File: config.mk
export PLATFORM = asap7
export DESIGN_NAME = spi_sniffer
export DESIGN_NICKNAME = d
export VERILOG_FILES = /design/src/rtl/spi_sniffer_pkg.sv /design/src/rtl/spi_edge_sync.sv /design/src/rtl/spi_sniffer.sv
export SDC_FILE = /design/constraint.sdc
export NUM_CORES = 1
export LEC_CHECK = 0
export BUFFER_PORTS_ARGS = -buffer_cell BUFx2_ASAP7_75t_R
export CORE_MARGIN = 1.5
export CORE_UTILIZATION = 40
export CORNER = BC
export CTS_BUF_LIST = BUFx4_ASAP7_75t_R BUFx8_ASAP7_75t_R
export DETAILED_ROUTE_END_ITERATION = 16
export PLACE_DENSITY_LB_ADDON = 0.05
export SYNTH_ARGS = -nofsm -noshare
export SYNTH_HDL_FRONTEND = slang
export SYNTH_SLANG_ARGS = --single-unit
File: constraint.sdc
# times in ps, capacitances in fF
create_clock -name clk -period 200 [get_ports clk]
set_input_delay 50 -clock clk [delete_from_list [all_inputs] [get_ports clk]]
set_output_delay 50 -clock clk [all_outputs]
set_load 10 [all_outputs]
File: src/rtl/spi_sniffer_pkg.sv
// Shared types and constants for the SPI-flash read sniffer.
package spi_sniffer_pkg;

  typedef enum logic [2:0] {
    IDLE,
    CMD,
    ADDR,
    DUMMY,
    DATA,
    IGNORE
  } state_t;

  localparam logic [7:0] CMD_READ      = 8'h03;
  localparam logic [7:0] CMD_FAST_READ = 8'h0B;

  localparam int BIT_CNT_W = 5;
  localparam int ADDR_W    = 24;

endpackage

File: src/rtl/spi_edge_sync.sv
// Brings the asynchronous SPI pins into the clk domain and flags spi_clk edges.
// All four pins share one chain so data stays aligned with the clock edge that samples it.
module spi_edge_sync #(
  parameter int SYNC_STAGES = 2
) (
  input  logic clk,
  input  logic reset,
  input  logic spi_cs,
  input  logic spi_clk,
  input  logic spi_si,
  input  logic spi_so,
  output logic cs,
  output logic si,
  output logic so,
  output logic clk_rise,
  output logic clk_fall
);

  // Bit order: [0]=cs, [1]=clk, [2]=si, [3]=so; cs resets deselected
  logic [3:0] stage_q [SYNC_STAGES];
  logic       clk_d;

  always_ff @(posedge clk or negedge reset) begin
    if (!reset) begin
      for (int i = 0; i < SYNC_STAGES; i++) stage_q[i] <= 4'b0001;
      clk_d <= 1'b0;
    end else begin
      stage_q[0] <= {spi_so, spi_si, spi_clk, spi_cs};
      for (int i = 1; i < SYNC_STAGES; i++) stage_q[i] <= stage_q[i-1];
      clk_d <= stage_q[SYNC_STAGES-1][1];
    end
  end

  assign cs       = stage_q[SYNC_STAGES-1][0];
  assign si       = stage_q[SYNC_STAGES-1][2];
  assign so       = stage_q[SYNC_STAGES-1][3];
  assign clk_rise = stage_q[SYNC_STAGES-1][1] & ~clk_d;
  assign clk_fall = ~stage_q[SYNC_STAGES-1][1] & clk_d;

endmodule

File: src/rtl/spi_sniffer.sv
// Passive SPI-flash READ decoder: tracks the byte address and packs returned bytes into words.
// Define SPI_SNIFF_FAST_READ_EN to also decode FAST_READ (0x0B) with its 8 dummy clocks.
module spi_sniffer
  import spi_sniffer_pkg::*;
#(
  parameter logic [7:0] READ_CMD    = 8'h03,
  parameter int         SYNC_STAGES = 2
) (
  input  logic        clk,
  input  logic        reset,
  input  logic        spi_cs,
  input  logic        spi_clk,
  input  logic        spi_si,
  input  logic        spi_so,
  input  logic        enable,
  output logic [31:0] data,
  output logic        data_stb,
  output logic [21:0] addr_hi,
  output logic [1:0]  addr_lo,
  output logic        addr_changed,
  output logic        load,
  output logic        shift
);

  logic cs_s, si_s, so_s, rise, fall;

  spi_edge_sync #(.SYNC_STAGES(SYNC_STAGES)) u_sync (
    .clk      (clk),
    .reset    (reset),
    .spi_cs   (spi_cs),
    .spi_clk  (spi_clk),
    .spi_si   (spi_si),
    .spi_so   (spi_so),
    .cs       (cs_s),
    .si       (si_s),
    .so       (so_s),
    .clk_rise (rise),
    .clk_fall (fall)
  );

  state_t                state, next_state;
  logic [BIT_CNT_W-1:0]  bit_cnt;
  logic [22:0]           shreg;
  logic [ADDR_W-1:0]     addr;
  logic                  fast_q;

  logic                  abort, cnt_clr, cnt_inc, sh_en, addr_latch;
  logic                  byte_done, shift_ev, latch_ev, cmd_done, fast_hit;
  logic                  shift_in;
  logic [7:0]            cmd_byte, data_byte;
  logic [ADDR_W-1:0]     addr_word;

  logic                  latch_p1, inc_p1, stb_p1, shift_p1;

  assign abort     = cs_s | ~enable;
  assign shift_in  = (state == DATA) ? so_s : si_s;
  assign cmd_byte  = {shreg[6:0], si_s};
  assign data_byte = {shreg[6:0], so_s};
  assign addr_word = {shreg, si_s};
  assign addr_hi   = addr[23:2];
  assign addr_lo   = addr[1:0];

`ifdef SPI_SNIFF_FAST_READ_EN
  assign fast_hit = (cmd_byte == CMD_FAST_READ);
`else
  assign fast_hit = 1'b0;
`endif

  always_ff @(posedge clk or negedge reset) begin
    if (!reset) state <= IDLE;
    else        state <= next_state;
  end

  always_comb begin
    next_state = state;
    cnt_clr    = 1'b0;
    cnt_inc    = 1'b0;
    sh_en      = 1'b0;
    addr_latch = 1'b0;
    byte_done  = 1'b0;
    shift_ev   = 1'b0;
    latch_ev   = 1'b0;
    cmd_done   = 1'b0;
    if (abort) begin
      next_state = IDLE;
      cnt_clr    = 1'b1;
    end else begin
      case (state)
        IDLE: begin
          next_state = CMD;
          cnt_clr    = 1'b1;
        end
        CMD: if (rise) begin
          sh_en = 1'b1;
          if (bit_cnt == 5'd7) begin
            cnt_clr  = 1'b1;
            cmd_done = 1'b1;
            next_state = (cmd_byte == READ_CMD || fast_hit) ? ADDR : IGNORE;
          end else begin
            cnt_inc = 1'b1;
          end
        end
        ADDR: if (rise) begin
          sh_en = 1'b1;
          if (bit_cnt == 5'd23) begin
            cnt_clr    = 1'b1;
            addr_latch = 1'b1;
            latch_ev   = ~fast_q;
            next_state = fast_q ? DUMMY : DATA;
          end else begin
            cnt_inc = 1'b1;
          end
        end
        DUMMY: if (rise) begin
          if (bit_cnt == 5'd7) begin
            cnt_clr    = 1'b1;
            latch_ev   = 1'b1;
            next_state = DATA;
          end else begin
            cnt_inc = 1'b1;
          end
        end
        DATA: begin
          if (rise) begin
            sh_en = 1'b1;
            if (bit_cnt == 5'd7) begin
              cnt_clr   = 1'b1;
              byte_done = 1'b1;
            end else begin
              cnt_inc = 1'b1;
            end
          end
          // Only the falls inside a byte advance the emulated flash
          if (fall && bit_cnt != '0) shift_ev = 1'b1;
        end
        default: ;
      endcase
    end
  end

  always_ff @(posedge clk or negedge reset) begin
    if (!reset) begin
      bit_cnt      <= '0;
      shreg        <= '0;
      fast_q       <= 1'b0;
      addr         <= '0;
      data         <= '0;
      latch_p1     <= 1'b0;
      inc_p1       <= 1'b0;
      stb_p1       <= 1'b0;
      shift_p1     <= 1'b0;
      addr_changed <= 1'b0;
      load         <= 1'b0;
      shift        <= 1'b0;
      data_stb     <= 1'b0;
    end else begin
      if (cnt_clr)      bit_cnt <= '0;
      else if (cnt_inc) bit_cnt <= bit_cnt + 5'd1;
      if (sh_en)        shreg <= {shreg[21:0], shift_in};
      if (cmd_done)     fast_q <= fast_hit;

      if (addr_latch)   addr <= addr_word;
      else if (inc_p1)  addr <= addr + 24'd1;
      if (byte_done)    data[{addr_lo, 3'b000} +: 8] <= data_byte;

      // Stage 1: events from the decoded spi_clk edge
      latch_p1 <= latch_ev;
      inc_p1   <= byte_done;
      stb_p1   <= byte_done && (addr_lo == 2'd3);
      shift_p1 <= shift_ev;

      // Stage 2: output pulses, aligned with the address increment
      addr_changed <= latch_p1;
      load         <= latch_p1 | inc_p1;
      shift        <= shift_p1;
      data_stb     <= stb_p1;
    end
  end

endmodule

* Word level (Yosys, flattened, before mapping) *
Cells that the tools add are included.

storage, ports and cells
  output and inout bits = 60
  register bits after elaboration = 104

cells by class
  shifts and indexed selects = 2
  mux-type cells = 39
  $add $sub $neg = 3
  bitwise operators = 7
  reductions and logical operators = 10
  equal/unequal tests = 14

operator list
  operator                                                                number
  24-bit 2-to-1 mux                                                       2
  32-bit bitwise mux                                                      1
  8-bit by 7-bit variable shift with 32-bit output, first input constant  1
  8-bit by 7-bit variable part select with 32-bit output                  1
  24-bit by 1-bit adder with 24-bit output, second input constant         1
  3-bit 2-to-1 mux                                                        8
  1-bit 2-to-1 mux                                                        22
  3-bit != test, second input constant                                    6
  3-bit case mux with 4 select lines                                      1
  5-bit 2-to-1 mux                                                        2
  5-bit nonzero test                                                      2
  8-bit by 2-bit == test with 1-bit output, second input constant         1
  5-bit negation with 7-bit output                                        1
  7-bit AND reduction                                                     1
  3-bit by 2-bit == test with 1-bit output, second input constant         2
  3-bit OR reduction                                                      2
  5-bit by 1-bit adder with 5-bit output, second input constant           1
  5-bit by 3-bit == test with 1-bit output, second input constant         1
  5-bit == test, second input constant                                    1
  1-bit case mux with 2 select lines                                      2
  2-bit nonzero test                                                      2
  3-bit by 1-bit == test with 1-bit output, second input constant         1
  3-bit == test, second input constant                                    1
  3-bit logical NOT                                                       1
  6 further kinds                                                         11

* Logic depth before layout (Yosys ltp) *
  depth after elaboration = 7
  gate-level depth with buffers = 10
  mapped depth without buffers = 6

* Hierarchy *
From an unflattened synthesis, not the netlist that was laid out.

second synthesis, totals
  cell total of the unflattened synthesis = 497
  area total of the unflattened synthesis = 74.198 µm²

modules (own cells, without submodules)
  module         cells an instance  instances  area an instance (µm²)
  spi_sniffer    477                1          70.115
  spi_edge_sync  20                 1          4.082

* Least setup slack after synthesis *
Ideal clock, no wire load.

  kind = flip-flop to flip-flop
  start = register addr[0]
  end = register addr[21]
  clock period less this slack = 226.4 ps
  buffers on the path = 1
  setup slack = -26.4 ps
  stages on the path, launching flop included = 8
  arrival = 210.9 ps
  cell sequence = DFFASRHQNx1 > BUFx6f > OR4x1 > OR5x1 > OR3x1 > OR2x2 > OA21x2 > OAI22x1

between the ends
  cells in the longest elaborated chain, start to end = 3

ends and longest elaborated chain
  item                                      RTL line            text
  start, declared                           spi_sniffer.sv:44   logic [ADDR_W-1:0] addr;
  start signal, assigned                    spi_sniffer.sv:162  if (addr_latch) addr <= addr_word;
  start signal, assigned                    spi_sniffer.sv:163  else if (inc_p1) addr <= addr + 24'd1;
  24-bit by 1-bit adder with 24-bit output  spi_sniffer.sv:163
  24-bit 2-to-1 mux                         spi_sniffer.sv:163
  24-bit 2-to-1 mux                         spi_sniffer.sv:162

No other way between the ends. The select of a mux whose other input is x is not followed.
A chain may end at the register's enable or synchronous reset.

* Worst setup path after layout *
Ends and elaborated chain as after synthesis.

==> flow_metrics.py <==
metrics = {
    "synth": {
        "synth_top_area_cell": "DFFASRHQNx1",
        "netlist_top_cells_count": "DFFASRHQNx1 (104), INVx1 (81), NAND2x1 (54)",
        "synth_comb_area_leader": "simple AND/OR/NAND/NOR gates",
        "synth_top_cell_area_share_pct": 53.76,
        "seq_area_frac_synth_pct": 53.76,
        "syn_inst": 495,
        "ys_warn_count": 1,
        "yosysUniqueCellTypes": 29,
        "yosysMostFrequentCell": "DFFASRHQNx1",
        "synthAdderAreaFrac_pct": 0,
        "synth_compound_area_share_pct": 15.19,
        "synth-simple-area-share_pct": 18.91,
        "avgSynthCellArea_um2": 0.1482,
        "synth_ff_type": "DFFASRHQNx1",
        "synth.cell_area_um2": 73.34,
        "ys_async_sr_fraction_pct": 100.0,
        "synthTopCellsByArea": "DFFASRHQNx1 (54%), OA21x2 (6.5%), NAND2x1 (6.4%)",
        "synth_xor_area_share_pct": 3.777,
        "synth-seq-cells": 104,
    },
    "timing": {
        "rsz0062_at_grt": "yes",
        "final_max_slew_viol_count": 0,
        "finalSetupViolations": 14,
        "tightestPinTransition_ps": 138.3,
        "finalCritPeriodShare_pct": 104.1,
        "slew_headroom_pct": 56.80,
        "fmax_ghz": 4.801,
        "clock_skew_ps": 3.723,
        "hold_violations": 0,
        "fin_crit_ps": 208.3,
        "setup_ws_ps": -8.279,
        "finalSetupTns_ps": -49.54,
    },
    "setup_path": {
        "ff2ff_setup_slack_ps": -8,
        "crit_buf_inv": 0,
        "start_kind": "register",
        "critPathMaxFanout": 5,
        "endpoint": "addr[21]$_DFFE_PN0P_",
        "crit_slowest_cell": "DFFASRHQNx1",
        "crit_chain": "OR4x1 > OR5x1 > OR3x1 > OR2x2 > OA21x2 > OAI22x1",
        "r2r-end": "addr[21]$_DFFE_PN0P_",
        "r2r_start": "addr[0]$_DFFE_PN0P_",
        "crit_path_end_kind": "register",
        "required_ps": 236,
        "rr_worst_depth": 6,
        "cpPeakStageDelay_ps": 46,
        "critPathLaunch": "addr[0]$_DFFE_PN0P_",
        "cp.arrival_ps": 245,
        "cp.depth": 6,
        "critPathTopFamily": "simple AND/OR/NAND/NOR gates",
        "critPathKind": "register to register",
    },
    "hold_path": {
        "hp-class": "primary input to register",
    },
    "status": {
        "violations": "setup timing",
        "outcome": "finished with violations",
    },
    "final_layout": {
        "antenna_cells": 0,
        "fillers": 986,
        "final_nets": 746,
        "area_growth_pct": 31.61,
        "drive_gt1_share_pct": 38.84,
    },
    "pwr": {
        "peakVddDrop_uv": 4097,
        "p_per_area_mw_per_mm2": 12640,
        "leakagePower_nw": 60.06,
    },
    "placed_design": {
        "dp_hpwl_um": 1093,
        "io_buffer_count": 66,
        "gp_congestion": 0.5468,
        "dp_slack_ps": -8.517,
    },
    "detailed_routing": {
        "first_iter_violations": 119,
        "ant_nets": 0,
        "drt-pass1-iter-count": 4,
        "via_count": 5126,
        "wl_m2_um": 648,
        "dr_wl_m3_um": 740,
        "wl_um": 1535,
        "wl_per_cell_um": 1.823,
        "route.detailed.drc": 0,
        "viasPerCell": 6.088,
        "wl_m4_um": 109,
    },
    "floorplanning": {
        "rows": 49,
        "die_h_um": 16.54,
        "ios": 67,
        "initial_core_util_pct": 41.06,
        "die-width_um": 16.54,
        "core_um2": 178.6,
        "dieArea_um2": 273.6,
    },
    "global_route": {
        "grt_overflow": 0,
        "grt_max_degree": 71,
        "track_usage_pct": 6.579,
        "grt_pass1_vias": 4575,
        "grt_pass1_wl_um": 2344,
    },
    "clock_tree": {
        "clockRootBuffer": "BUFx4",
        "cts_made_buffers": 9,
        "cts.sinks": 104,
        "tritoncts": "built",
        "clockBufferDepth": 2,
        "clock_latency_ps": 50,
        "htree_num_levels": 3,
        "cts.reportedPaths.clkPinSlew_ps": 23,
    },
    "flow_run": {
        "cap_violations": 0,
    },
}
## layout make-up
cell class                 instances  area (um2)  area share (%)
clock buffer                      12       1.371           1.420
clock inverter                     4      0.5249          0.5438
inverter                          82       3.776           3.912
tap                               98       2.858           2.961
timing repair buffer             159       15.34           15.89
sequential                       104       39.42           40.85
multi-input combinational        279       28.68           29.71
tie                              104       4.549           4.713
## repair_timing
item,4_1_cts,5_1_grt
hold buffers,4,1
setup buffers,8,12
cloned,0,7
pin swaps,5,18
resized for setup,21,67
setup endpoints to repair,53,89
hold endpoints to repair,4,1
## where the power goes
| group | internal, mW | switching [mW] |
|---|---|---|
| sequential | 0.548 | 0.0274 |
| combinational | 0.0775 | 0.126 |
| clock | 0.176 | 0.265 |
| total | 0.801 | 0.419 |
## placed cells by master (no fill, tap or decap), types with 3 or more instances in the layout
cell type / instances
DFFASRHQNx1: 104
TIEHIx1: 104
BUFx3: 73
INVx1: 71
BUFx2: 54
NAND2x1: 52
OA21x2: 47
AO21x1: 33
BUFx6f: 28
NOR2x1: 17
AND2x2: 16
AOI21x1: 14
AND3x1: 12
XNOR2x2: 12
INVx2: 11
OR3x1: 11
OR4x1: 10
OAI21x1: 10
BUFx4: 10
OR2x2: 9
AND5x1: 5
OR5x1: 5
AND3x4: 4
AO21x2: 3
XNOR2x1: 3
## worst register-to-register path: cells and delay by family (launching register included)
kind,cells,stage delay (ps)
simple gates,4,120
flops,1,46
compound gates,2,29
## per-layer routing
| metal | up-vias | share of wire [%] | global-route usage, % |
|---|---|---|---|
| M7 | - | 0 | 0 |
| M2 | 2905 | 42 | 15.79 |
| M3 | 229 | 48 | 12.63 |
| M6 | 0 | 0 | 0 |
| M1 | 1953 | - | - |
| M5 | 0 | 2.3 | 2.013 |
| M4 | 39 | 7.1 | 1.836 |
## metrics by stage
stage	hold WS, ps	util (%)	power [mW]	instance area (um2)	std cells
floorplan	24.21	-	0.7268	79.05	598
global placement	30.90	50.15	0.7869	89.56	795
detailed placement	31.06	50.15	0.7878	89.56	795
CTS	2.056	51.98	1.223	92.85	823
global route	4.053	54.04	1.262	96.52	842
finish	7.641	54.04	1.220	96.52	842
## cells by family after synthesis
| kind of cell | Yosys count |
|---|---|
| flip-flops | 104 |
| buffers and inverters | 111 |
| AND/OR/NAND/NOR | 152 |
| XOR/XNOR | 17 |
| AO/OA/AOI/OAI | 110 |
| other | 1 |
## worst min path at each step
stage / from / slack, ps / cells after the start / endpoint
floorplan: reset / 24 / 0 / u_sync.cs$_DFF_PN1_
detailed placement: shift_p1$_DFF_PN0_ / 31 / 1 / shift$_DFF_PN0_
global route: spi_clk / 4 / 2 / u_sync.stage_q[5]$_DFF_PN0_
finish: spi_cs / 8 / 2 / u_sync.stage_q[4]$_DFF_PN1_
CTS: reset / 2 / 1 / data[22]$_DFFE_PN0P_
global placement: shift_p1$_DFF_PN0_ / 31 / 1 / shift$_DFF_PN0_
## sequential cells by signal, indices dropped and copies added, names as in the netlist, 3 cells and up
name            cells
addr               24
bit_cnt             5
data               32
shreg              23
state               3
u_sync.stage_q      5
Power figures use the tool's default switching activity.
